File: config.mk
export PLATFORM = asap7
export DESIGN_NAME = nes_pad_reader_flat
export DESIGN_NICKNAME = d
export VERILOG_FILES = /design/src/rtl/nes_pad_reader_if.sv /design/src/rtl/nes_pad_reader.sv /design/src/flat_wrapper.sv
export SDC_FILE = /design/constraint.sdc
export NUM_CORES = 1
export LEC_CHECK = 0
export BUFFER_PORTS_ARGS = -buffer_cell BUFx2_ASAP7_75t_R
export CORE_MARGIN = 1
export CORE_UTILIZATION = 55
export CORNER = WC
export DETAILED_ROUTE_END_ITERATION = 8
export GPL_ROUTABILITY_DRIVEN = 0
export PLACE_DENSITY = 0.88
export SLEW_MARGIN = 15
export SYNTH_ARGS = -nofsm -noshare
export SYNTH_HDL_FRONTEND = slang
export SYNTH_SLANG_ARGS = --single-unit
File: constraint.sdc
# times in ps, capacitances in fF
create_clock -name CLK -period 435 [get_ports CLK]
set_clock_uncertainty 20 [all_clocks]
set_input_delay 108.75 -clock CLK [delete_from_list [all_inputs] [get_ports CLK]]
set_output_delay 108.75 -clock CLK [all_outputs]
set_load 2 [all_outputs]
File: src/rtl/nes_pad_reader_if.sv
// rtl/nes_pad_reader_if.sv - pad wire and decoded-state bundle for nes_pad_reader
//
// Purpose: groups the serial pad lines and the published button/direction
// state so the reader, the pad and the input selector share one port.
//   PAD_DATA   pad -> reader  serial data, active-low, asynchronous
//   PAD_LATCH  reader -> pad  latch strobe, active-high
//   PAD_CLK    reader -> pad  shift clock, idles high
//   NU/ND/NL/NR, NReadable, Buttons[NBITS], FrameDone  reader -> consumer
// Build option: NES_PAD_SNES_EN selects the 16-bit SNES frame (NBITS = 16).

interface nes_pad_reader_if;
`ifdef NES_PAD_SNES_EN
  localparam int NBITS = 16;
`else
  localparam int NBITS = 8;
`endif

  logic             PAD_DATA;
  logic             PAD_LATCH;
  logic             PAD_CLK;
  logic             NU;
  logic             ND;
  logic             NL;
  logic             NR;
  logic             NReadable;
  logic [NBITS-1:0] Buttons;
  logic             FrameDone;

  modport master (
    input  PAD_DATA,
    output PAD_LATCH, PAD_CLK, NU, ND, NL, NR, NReadable, Buttons, FrameDone
  );

  modport slave (
    output PAD_DATA,
    input  PAD_LATCH, PAD_CLK, NU, ND, NL, NR, NReadable, Buttons, FrameDone
  );
endinterface

File: src/rtl/nes_pad_reader.sv
// rtl/nes_pad_reader.sv - NES/SNES serial game pad poller
//
// Purpose: periodically latches and clocks a serial game pad, shifts in the
// active-low button bits, checks the trailing presence bit and publishes a
// frame-atomic snapshot of buttons and directions.
// Ports:
//   CLK    system clock
//   RST_N  asynchronous active-low reset
//   bus    nes_pad_reader_if.master (PAD_DATA in; PAD_LATCH, PAD_CLK,
//          NU/ND/NL/NR, NReadable, Buttons, FrameDone out)
// Build option: NES_PAD_SNES_EN selects a 16-bit SNES frame; the top four
// bits are reserved and always published as 0.

module nes_pad_reader #(
  parameter int TICK_DIV   = 300,
  parameter int POLL_TICKS = 2778
) (
  input  logic             CLK,
  input  logic             RST_N,
  nes_pad_reader_if.master bus
);

`ifdef NES_PAD_SNES_EN
  localparam int               NBITS    = 16;
  localparam logic [NBITS-1:0] BTN_MASK = 16'h0FFF;
`else
  localparam int               NBITS    = 8;
  localparam logic [NBITS-1:0] BTN_MASK = 8'hFF;
`endif

  localparam int TW = $clog2(TICK_DIV);
  localparam int PW = $clog2(POLL_TICKS + 1);
  localparam int KW = $clog2(NBITS + 1);

  typedef enum logic [2:0] {
    S_IDLE,
    S_LATCH,
    S_SAMPLE,
    S_PULSE,
    S_UPDATE
  } state_t;

  state_t           state_q, state_d;
  logic [1:0]       sync_q;
  logic [TW-1:0]    tick_q, tick_d;
  logic [PW-1:0]    cnt_q, cnt_d;
  logic [KW-1:0]    k_q, k_d;
  logic [NBITS-1:0] shift_q, shift_d;
  logic [NBITS-1:0] buttons_q, buttons_d;
  logic             readable_q, readable_d;
  logic             latch_q, pclk_q, done_q;
  logic             data_s;
  logic             strobe;

  assign data_s = sync_q[1];
  assign strobe = (tick_q == TW'(TICK_DIV - 1));

  always_ff @(posedge CLK or negedge RST_N) begin
    if (!RST_N) begin
      state_q    <= S_IDLE;
      sync_q     <= 2'b11;
      tick_q     <= '0;
      cnt_q      <= '0;
      k_q        <= '0;
      shift_q    <= '0;
      buttons_q  <= '0;
      readable_q <= 1'b0;
      latch_q    <= 1'b0;
      pclk_q     <= 1'b1;
      done_q     <= 1'b0;
    end else begin
      state_q    <= state_d;
      sync_q     <= {sync_q[0], bus.PAD_DATA};
      tick_q     <= tick_d;
      cnt_q      <= cnt_d;
      k_q        <= k_d;
      shift_q    <= shift_d;
      buttons_q  <= buttons_d;
      readable_q <= readable_d;
      // Pad-facing strobes are registered from the next state so the wires
      // never glitch on a multi-bit state change.
      latch_q    <= (state_d == S_LATCH);
      pclk_q     <= (state_d != S_PULSE);
      done_q     <= (state_d == S_UPDATE);
    end
  end

  always_comb begin
    state_d    = state_q;
    tick_d     = strobe ? '0 : tick_q + TW'(1);
    cnt_d      = cnt_q;
    k_d        = k_q;
    shift_d    = shift_q;
    buttons_d  = buttons_q;
    readable_d = readable_q;

    case (state_q)
      S_IDLE: begin
        if (strobe) begin
          if (cnt_q == PW'(POLL_TICKS - 1)) begin
            cnt_d   = '0;
            state_d = S_LATCH;
          end else begin
            cnt_d = cnt_q + PW'(1);
          end
        end
      end
      S_LATCH: begin
        if (strobe) begin
          if (cnt_q == PW'(1)) begin
            cnt_d   = '0;
            k_d     = '0;
            state_d = S_SAMPLE;
          end else begin
            cnt_d = cnt_q + PW'(1);
          end
        end
      end
      S_SAMPLE: begin
        if (strobe) begin
          if (k_q == KW'(NBITS)) begin
            // Presence bit: a grounded serial-in reads low; a missing pad
            // floats or is pulled high. Outputs load here so they are
            // already valid during the one-cycle UPDATE/FrameDone window.
            if (!data_s) begin
              buttons_d  = shift_q & BTN_MASK;
              readable_d = 1'b1;
            end else begin
              buttons_d  = '0;
              readable_d = 1'b0;
            end
            state_d = S_UPDATE;
          end else begin
            // Shift right so the first bit clocked out lands in bit 0.
            shift_d = {~data_s, shift_q[NBITS-1:1]};
            state_d = S_PULSE;
          end
        end
      end
      S_PULSE: begin
        if (strobe) begin
          k_d     = k_q + KW'(1);
          state_d = S_SAMPLE;
        end
      end
      S_UPDATE: begin
        cnt_d   = '0;
        state_d = S_IDLE;
      end
      default: state_d = S_IDLE;
    endcase
  end

  assign bus.PAD_LATCH = latch_q;
  assign bus.PAD_CLK   = pclk_q;
  assign bus.FrameDone = done_q;
  assign bus.Buttons   = buttons_q;
  assign bus.NReadable = readable_q;
  assign bus.NU        = buttons_q[4];
  assign bus.ND        = buttons_q[5];
  assign bus.NL        = buttons_q[6];
  assign bus.NR        = buttons_q[7];

endmodule

File: src/flat_wrapper.sv
// flat-port wrapper written by rule: the top's interface ports become plain ports
module nes_pad_reader_flat 
#(
  parameter int TICK_DIV   = 300,
  parameter int POLL_TICKS = 2778
)
  (CLK, RST_N, bus_PAD_DATA, bus_PAD_LATCH, bus_PAD_CLK, bus_NU, bus_ND, bus_NL, bus_NR, bus_NReadable, bus_Buttons, bus_FrameDone);
  nes_pad_reader_if bus_i ();
  input  logic CLK;
  input  logic RST_N;
  input wire logic [$bits(bus_i.PAD_DATA)-1:0] bus_PAD_DATA;
  output wire logic [$bits(bus_i.PAD_LATCH)-1:0] bus_PAD_LATCH;
  output wire logic [$bits(bus_i.PAD_CLK)-1:0] bus_PAD_CLK;
  output wire logic [$bits(bus_i.NU)-1:0] bus_NU;
  output wire logic [$bits(bus_i.ND)-1:0] bus_ND;
  output wire logic [$bits(bus_i.NL)-1:0] bus_NL;
  output wire logic [$bits(bus_i.NR)-1:0] bus_NR;
  output wire logic [$bits(bus_i.NReadable)-1:0] bus_NReadable;
  output wire logic [$bits(bus_i.Buttons)-1:0] bus_Buttons;
  output wire logic [$bits(bus_i.FrameDone)-1:0] bus_FrameDone;
  assign bus_i.PAD_DATA = bus_PAD_DATA;
  assign bus_PAD_LATCH = bus_i.PAD_LATCH;
  assign bus_PAD_CLK = bus_i.PAD_CLK;
  assign bus_NU = bus_i.NU;
  assign bus_ND = bus_i.ND;
  assign bus_NL = bus_i.NL;
  assign bus_NR = bus_i.NR;
  assign bus_NReadable = bus_i.NReadable;
  assign bus_Buttons = bus_i.Buttons;
  assign bus_FrameDone = bus_i.FrameDone;
  nes_pad_reader #(.TICK_DIV(TICK_DIV), .POLL_TICKS(POLL_TICKS)) u_core (.CLK(CLK), .RST_N(RST_N), .bus(bus_i));
endmodule
==> results.cfg, run 1 <==
[finish]
ff_latch_area_sq_um = 18.6
antenna_cells = 0
multi_input_area_sq_um = 17.7
syn_to_final_growth_pct = 22.3
fill_cells = 330
final_nets = 379
drive_gt1_share_pct = 33.2

[drt]
routed_wl_um = 677
routedWlPerCell_um = 1.54
drc = 0
wl_m4_um = 68
dr_total_vias = 2811
dr_wl_m3_um = 354
drt-m2-wl_um = 238
ant_nets = 0
drtIter0Drc = 77
via_per_inst = 6.40
dr.pass1.iters = 3

[floorplan]
io_pins = 19
die_h_um = 10.5
die_area_sq_um = 109
die_width_um = 10.5
core_area_sq_um = 70.5
start_util_pct = 55.9
rows = 31

[timing]
worst_pin_slew_ps = 185
min_period_over_period_pct = 101
rsz0062_at_grt = true
tns_ps = -20.6
worst_slack_ps = -3.84
min_period_ps = 439
timing.slew.headroom_pct = 42.1
drv_slew = 0
hold_viol_final = 0
setup_viol = 9
fmax_mhz = 2280

[synth]
synth-seq-area-share_pct = 47.2
ys_warn_count = 1
synth-seq-cells = 49
synth_area_sq_um = 39.4
syn_avg_cell_area_sq_um = 0.146
synthSimpleGateAreaFrac_pct = 21.2
ys.flop_type = DFFASRHQNx1
synth_compound_area_share_pct = 22.1
synthAdderAreaFrac_pct = 0
synthXorXnorAreaFrac_pct = 1.22
async_flop_share_pct = 100
synth_comb_area_leader = compound AO/OA/AOI/OAI gates
ys_types = 32
syn_inst = 270

[cts]
cts_sinks = 49
clock_path_buffers = 2
cts_made_buffers = 5
htree_levels = 2
cts_tree = built
clk_pin_slew_ps = 78
clock_latency_ps = 92
cts_root_buf = BUFx2

[setup_path]
crit_chain = INVx1, OR5x1, OR5x1, BUFx6f, NAND2x1, OA21x2
crit_top_cell = OR5x1
crit_arrival_ps = 487
worstPathRequired_ps = 483
end_kind = register
worstPathMaxFanout = 9
slowest_stage = DFFASRHQNx1
path_buf_inv = 2
critical_path.top_delay_family = simple AND/OR/NAND/NOR gates
startpoint_type = register
critPathMaxStageDelay_ps = 105
crit_type = register to register

[power]
pwr_density_cell_nw_per_um2 = 2470
leakage_nw = 555
vdd_drop_max_mv = 1.02

[global_route]
groute.usage.overall_pct = 7.56
grt_max_degree = 27
grt_pass1_wl_um = 1100
grt_pass1_vias = 2525
overflow = 0

[outcome]
violations = setup timing
status = finished with violations

[min_path]
hold_class = input pin to register

[flow_run]
max_cap_viol_count = 0

[placement]
dp_hpwl_um = 485
place_ws_ps = 8.16
portBuffers = 18
-- worst paths after layout --
kind | from | end | slack, ps | depth (start not counted)
worst min register to register | u_core.sync_q[0]$_DFF_PN1_ | u_core.sync_q[1]$_DFF_PN1_ | 44 | 1
max in group asynchronous | RST_N | u_core.cnt_q[8]$_DFFE_PN0P_ | 241 | 2
worst max register to register | u_core.tick_q[2]$_DFF_PN0_ | u_core.shift_q[1]$_DFFE_PN0P_ | -4 | 6
worst min-delay path | bus_PAD_DATA | u_core.sync_q[0]$_DFF_PN1_ | 9 | 2
min in group asynchronous | RST_N | u_core.bus.PAD_LATCH$_DFF_PN0_ | 13 | 1
worst max-delay path | u_core.tick_q[2]$_DFF_PN0_ | u_core.shift_q[1]$_DFFE_PN0P_ | -4 | 6
-- layer usage --
metal	GRT usage (%)	part of all wire (%)
M2	17.1	35
M3	15.7	52
M6	0	0
M4	1.95	10
M7	0	0
M5	2.07	2.4
-- report_power, final --
part           total, mW  internal (mW)  switching [mW]
logic            0.00598       0.000618         0.00492
clock network     0.0531         0.0144          0.0387
registers         0.0600         0.0598        0.000111
-- Yosys cell counts, types with 6 or more instances --
cell type,number,area (sq um)
OA21x2,19,1.94
AND4x1,7,0.714
AND2x2,12,1.05
AO21x1,12,1.05
NAND2x1,24,2.10
AO22x1,9,1.18
NOR2x1,9,0.787
OR3x1,9,0.787
OAI21x1,11,1.28
BUFx2,6,0.437
INVx1,44,1.92
AND3x1,12,1.05
DFFASRHQNx1,49,18.6
-- state kept, by name, indices dropped and copies added (netlist names) --
register	cells
u_core.sync_q	2
u_core.bus.PAD_LATCH	1
u_core.state_q	2
u_core.bus.PAD_CLK	1
u_core.k_q	4
u_core.bus.Buttons	8
u_core.cnt_q	12
u_core.tick_q	9
u_core.shift_q	8
u_core.bus.NReadable	1
u_core.bus.FrameDone	1
-- layout make-up --
class	count	share of cell area, %
flip-flops and latches	49	38.6
multi-input cells	164	36.7
repair buffers	62	10.1
tie cells	49	4.45
inverters	45	4.15
well taps	62	3.75
clock inverters	3	1.60
clock buffers	5	0.757
-- timing repair --
item / CTS / global route
gates resized for setup: 0 / 12
pin swaps: 2 / 6
gates cloned: 1 / 1
setup buffers: 2 / 4
hold buffers: 1 / 0
setup endpoints to repair: 19 / 27
hold endpoints to repair: 1 / 0
-- cells in the final DEF, fill, tap and decap left out, types with 2 or more instances in the layout --
master | Yosys | final
AND2x2 | 12 | 12
AND3x1 | 12 | 11
AND4x1 | 7 | 7
AND5x1 | 3 | 3
AO21x1 | 12 | 12
AO22x1 | 9 | 4
AO22x2 | 0 | 5
AO31x2 | 5 | 5
AOI21x1 | 5 | 5
AOI22x1 | 2 | 2
BUFx2 | 6 | 58
BUFx3 | 1 | 5
BUFx6f | 3 | 3
DFFASRHQNx1 | 49 | 49
INVx1 | 44 | 43
INVx2 | 1 | 2
NAND2x1 | 24 | 24
NOR2x1 | 9 | 9
NOR3x1 | 4 | 4
OA211x2 | 4 | 4
OA21x2 | 19 | 19
OAI21x1 | 11 | 11
OAI22x1 | 3 | 3
OR2x2 | 4 | 4
OR3x1 | 9 | 9
OR4x1 | 3 | 3
OR5x1 | 2 | 2
TIEHIx1 | 1 | 49
XOR2x2 | 2 | 2
-- cells by family after synthesis --
logic type	count (synthesis)
and+or+nand+nor	89
AOI/OAI and AO/OA	72
buffers and inverters	56
xor gates and xnor gates	3
other	1
DFF	49
-- metrics by stage --
step,hold WS (ps),util (%),area (sq um),power [mW],cells
3_5_place_dp,48.5,65.6,46.2,0.0679,423
5_1_grt,1.50,68.3,48.2,0.123,439
6_report,8.99,68.3,48.2,0.119,439
3_3_place_gp,47.7,65.6,46.2,0.0678,423
4_1_cts,5.24,67.5,47.6,0.120,434
2_1_floorplan,45.9,-,41.5,0.0651,318
(Power assumes the default switching activity.)
==> run 2: changes to the inputs <==
Settings changed: CORE_MARGIN 1 to 1.2.
==> results.cfg, run 2 (synthesis results as in run 1) <==
[outcome]
status = completed

[floorplan]
io_pins = 19
die_width_um = 10.9
die_h_um = 10.9
core_area_sq_um = 67.8
rows = 30
start_util_pct = 58.1
die_area_sq_um = 118

[finish]
largestRegisters = u_core.cnt_q (12), u_core.tick_q (9)
regMostFlops = u_core.cnt_q
antenna_cells = 0
layout_commonest_cell = BUFx2
largest_reg_flops = 12
ff_latch_area_sq_um = 18.6
drive_gt1_share_pct = 33.7
final_cell_mix = BUFx2, DFFASRHQNx1, TIEHIx1
final_nets = 382
fill_cells = 315
fin_util_pct = 71.2
multi_input_area_sq_um = 17.9
syn_to_final_growth_pct = 22.6

[placement]
portBuffers = 18
place_ws_ps = 1.27
dp_hpwl_um = 526

[timing]
fmax_mhz = 2310
drv_slew = 0
timing.slew.headroom_pct = 58.3
hold_viol_final = 0
min_period_over_period_pct = 99.5
setup_viol = 0
worst_pin_slew_ps = 133
min_period_ps = 433
rsz0062_at_grt = true
worst_slack_ps = 2.04

[global_route]
grt_pass1_vias = 2577
overflow = 0
grt_busiest_layer = M2
grt_max_degree = 23
groute.usage.overall_pct = 7.59
grt_pass1_wl_um = 1210
grt_util_m3_pct = 16.3
m2_usage_pct = 16.7
use_m4_pct = 1.80

[power]
power_frac_comb_pct = 5.1
intPower_mw = 0.0800
p_sw_mw = 0.0407
clockPowerShare_pct = 45.4
p_sw_share_pct = 33.6
leakage_nw = 571
pwr_density_cell_nw_per_um2 = 2510
pwr-share-seq_pct = 49.5
vdd_drop_max_mv = 1.19

[setup_path]
worstPathMaxFanout = 7
end_kind = register
startpoint_type = register
crit_type = register to register
crit_arrival_ps = 473
worstPathRequired_ps = 475

[drt]
drtIter0Drc = 85
dr_total_vias = 2906
routed_wl_um = 745
dr.pass1.iters = 4
via_per_inst = 6.60
drc = 0
ant_nets = 0
routedWlPerCell_um = 1.69

[cts]
htree_levels = 2
cts_sinks = 49
clk_pin_slew_ps = 71
cts_root_buf = BUFx2
cts_tree = built
cts_made_buffers = 5
clock_path_buffers = 2
clock_latency_ps = 88

[flow_run]
max_cap_viol_count = 0

[min_path]
hold_class = input pin to register
## run 2: cell types whose count changed in the layout (fill, tap and decap cells not counted), sizes merged
cell,change
CKINVDC,-2
INV,+1
BUF,+4
## run 2: path summary, 6_finish.rpt
kind	start	cells after the start	endpoint	slack (ps)
setup / recovery	u_core.tick_q[4]$_DFF_PN0_	6	u_core.shift_q[7]$_DFFE_PN0P_	2
hold / removal	bus_PAD_DATA	2	u_core.sync_q[0]$_DFF_PN1_	16
setup reg to reg	u_core.tick_q[4]$_DFF_PN0_	6	u_core.shift_q[7]$_DFFE_PN0P_	2
hold reg to reg	u_core.sync_q[0]$_DFF_PN1_	1	u_core.sync_q[1]$_DFF_PN1_	45
max in group asynchronous	RST_N	3	u_core.tick_q[3]$_DFF_PN0_	241
min in group asynchronous	RST_N	2	u_core.bus.Buttons[1]$_DFFE_PN0P_	22
## run 2: area by class of cell
cell class                      instances  share of cell area [%]
Inverter                               45                    4.11
Multi-Input combinational cell        164                    37.0
Tie cell                               49                    4.44
Clock buffer                            6                    1.18
Clock inverter                          2                   0.423
Timing Repair Buffer                   65                    10.8
Sequential cell                        49                    38.5
Tap cell                               60                    3.62
## run 2: power by group through the flow
| stage | clock network, mW | registers, mW | logic [mW] |
|---|---|---|---|
| finish | 0.0551 | 0.0600 | 0.00614 |
| global route | 0.0582 | 0.0600 | 0.00670 |
| CTS | 0.0551 | 0.0600 | 0.00585 |
| detailed placement | 0 | 0.0621 | 0.00572 |
| global placement | 0 | 0.0621 | 0.00568 |
| floorplan | 0 | 0.0621 | 0.00299 |
## run 2: worst max-delay path: stages (launching register included)
cell and delay [ps]:
DFFASRHQNx1 102, INVx1 20, OR5x1 82, OR5x1 82
BUFx3 47, NAND2x1 19, OA21x2 35
## run 2: layer usage
| layer | routed length (um) | share of wire [%] | vias up |
|---|---|---|---|
| M1 | - | - | 1080 |
| M2 | 255 | 34 | 1555 |
| M3 | 393 | 53 | 250 |
| M4 | 81 | 11 | 21 |
| M5 | 14 | 1.9 | 0 |
| M6 | 0 | 0 | 0 |
| M7 | 0 | 0 | - |
## run 2: stage by stage
step           instance area, sq um  power, mW  std cells  setup TNS (ps)  hold WS (ps)
2_1_floorplan                  41.5     0.0651        318           -37.6          45.9
3_3_place_gp                   46.2     0.0678        419               0          48.5
3_5_place_dp                   46.2     0.0678        419               0          48.2
4_1_cts                        47.3      0.121        432               0          1.37
5_1_grt                        48.3      0.125        440           -92.3          5.52
6_report                       48.3      0.121        440               0          15.6
## run 2: what timing repair did
| item | 4_1_cts | 5_1_grt |
|---|---|---|
| gates cloned | 0 | 3 |
| endpoints found under the setup margin | 9 | 31 |
| setup buffers | 4 | 4 |
| pin swaps | 1 | 10 |
| hold buffers | 1 | 1 |
| endpoints found under the hold margin | 1 | 9 |
| resized for setup | 0 | 14 |
==> run 3: changes to the inputs <==
Settings changed: CTS_CLUSTER_SIZE from default to 28.
Clock period 435 ps to 350 ps, I/O delays scaled along.
==> results.cfg, run 3 (synthesis results as in run 1) <==
[outcome]
status = finished with violations
violations = setup timing

[setup_path]
critical_path.top_delay_family = simple AND/OR/NAND/NOR gates
worstPathRequired_ps = 396
slowest_stage = DFFASRHQNx1
crit_chain = NAND2x1, OR5x1, OR5x1, BUFx6f, NAND2x1, OA21x2
worstPathMaxFanout = 7
reg2regPathDepth = 6
path_buf_inv = 1
crit_type = register to register
crit_arrival_ps = 471
crit_cells = 6
critPathMaxStageDelay_ps = 109
end_kind = register
startpoint_type = register

[global_route]
m2_usage_pct = 19.6
grt_pass1_wl_um = 1440
grt_busiest_layer = M3
grt_pass1_vias = 3019
grt_max_degree = 22
overflow = 0
groute.usage.overall_pct = 9.05
grt_util_m3_pct = 20.5
use_m4_pct = 1.70

[cts]
cts_root_buf = BUFx2
clock_latency_ps = 90
cts_made_buffers = 5
htree_levels = 2
cts_sinks = 49
clock_path_buffers = 2
clk_pin_slew_ps = 73
cts_tree = built

[timing]
min_period_over_period_pct = 121
setup_viol = 57
worst_pin_slew_ps = 137
drv_slew = 0
tns_ps = -2714
min_period_ps = 425
fmax_mhz = 2350
rsz0062_at_grt = true
hold_viol_final = 0
timing.slew.headroom_pct = 57.3
worst_slack_ps = -74.9

[floorplan]
die_h_um = 10.9
rows = 30
io_pins = 19
start_util_pct = 58.1
die_area_sq_um = 118
die_width_um = 10.9
core_area_sq_um = 67.8

[placement]
dp_hpwl_um = 561
dpl_cell_area_sq_um = 49.2
portBuffers = 18

[finish]
layout_commonest_cell = BUFx2
largest_reg_flops = 12
largestRegisters = u_core.cnt_q (12), u_core.tick_q (9)
drive_gt1_share_pct = 44.7
final_area_sq_um = 55.3
final_nets = 445
final_cell_mix = BUFx2, DFFASRHQNx1, TIEHIx1
antenna_cells = 0
fin_util_pct = 81.6
regMostFlops = u_core.cnt_q
syn_to_final_growth_pct = 40.4

[drt]
dr.pass1.iters = 4
routedWlPerCell_um = 1.67
routed_wl_um = 842
dr_total_vias = 3170
drc = 0
drtIter0Drc = 78
via_per_inst = 6.30
ant_nets = 0

[power]
leakage_nw = 798
fin_total_pwr_mw = 0.145
pwr_density_cell_nw_per_um2 = 2630
vdd_drop_max_mv = 1.14

[flow_run]
max_cap_viol_count = 0

[min_path]
hold_class = input pin to async pin
-- run 3: worst paths after layout --
kind / end / slack [ps] / start
setup / recovery: u_core.shift_q[3]$_DFFE_PN0P_ / -75 / u_core.tick_q[7]$_DFF_PN0_
setup reg to reg: u_core.shift_q[3]$_DFFE_PN0P_ / -75 / u_core.tick_q[7]$_DFF_PN0_
max in group asynchronous: u_core.k_q[3]$_DFFE_PN0P_ / 195 / RST_N
min in group CLK: u_core.sync_q[0]$_DFF_PN1_ / 19 / bus_PAD_DATA
hold reg to reg: u_core.sync_q[1]$_DFF_PN1_ / 46 / u_core.sync_q[0]$_DFF_PN1_
hold / removal: u_core.sync_q[0]$_DFF_PN1_ / 10 / RST_N
-- run 3: worst reg2reg max path: cells and delay by family, from the launching register on --
family,cells,stage delay [ps]
AOI/OAI and AO/OA,1,36
buffers and inverters,1,40
DFF,1,109
and+or+nand+nor,4,197
-- run 3: area by class of cell --
class	instances	area (sq um)
Sequential cell	49	18.6
Multi-Input combinational cell	164	18.4
Fill cell	263	12.5
Timing Repair Buffer	128	11.5
Tie cell	49	2.14
Inverter	45	2.04
Tap cell	60	1.75
Clock inverter	3	0.510
Clock buffer	5	0.365
-- run 3: power breakdown --
part | internal (mW) | total, mW | switching (mW) | leakage (nW)
clock network | 0.0166 | 0.0623 | 0.0457 | 9.79
registers | 0.0743 | 0.0746 | 0.000148 | 94.5
logic | 0.00117 | 0.00839 | 0.00653 | 694
total | 0.0921 | 0.145 | 0.0524 | 798
-- run 3: metrics by stage --
step           setup WS [ps]  hold slack, ps  std cells
4_1_cts                -77.7            10.4        495
3_3_place_gp           -61.1            47.5        455
6_report               -74.9            10.3        503
5_1_grt                -88.2            7.09        503
3_5_place_dp           -67.8            49.0        455
2_1_floorplan           -104            24.7        318
-- run 3: what timing repair did --
| item | in CTS | in global routing |
|---|---|---|
| setup buffers | 23 | 10 |
| endpoints found under the setup margin | 57 | 60 |
| pin swaps | 17 | 7 |
| gates resized for setup | 59 | 13 |
| cloned | 4 | 0 |
| hold buffers | 5 | 0 |
| hold endpoints to repair | 12 | 0 |
-- run 3: per-layer routing --
metal,up-vias,wire [um]
M7,-,0
M3,221,462
M4,19,88
M6,0,0
M2,1725,278
M5,0,12
M1,1205,-
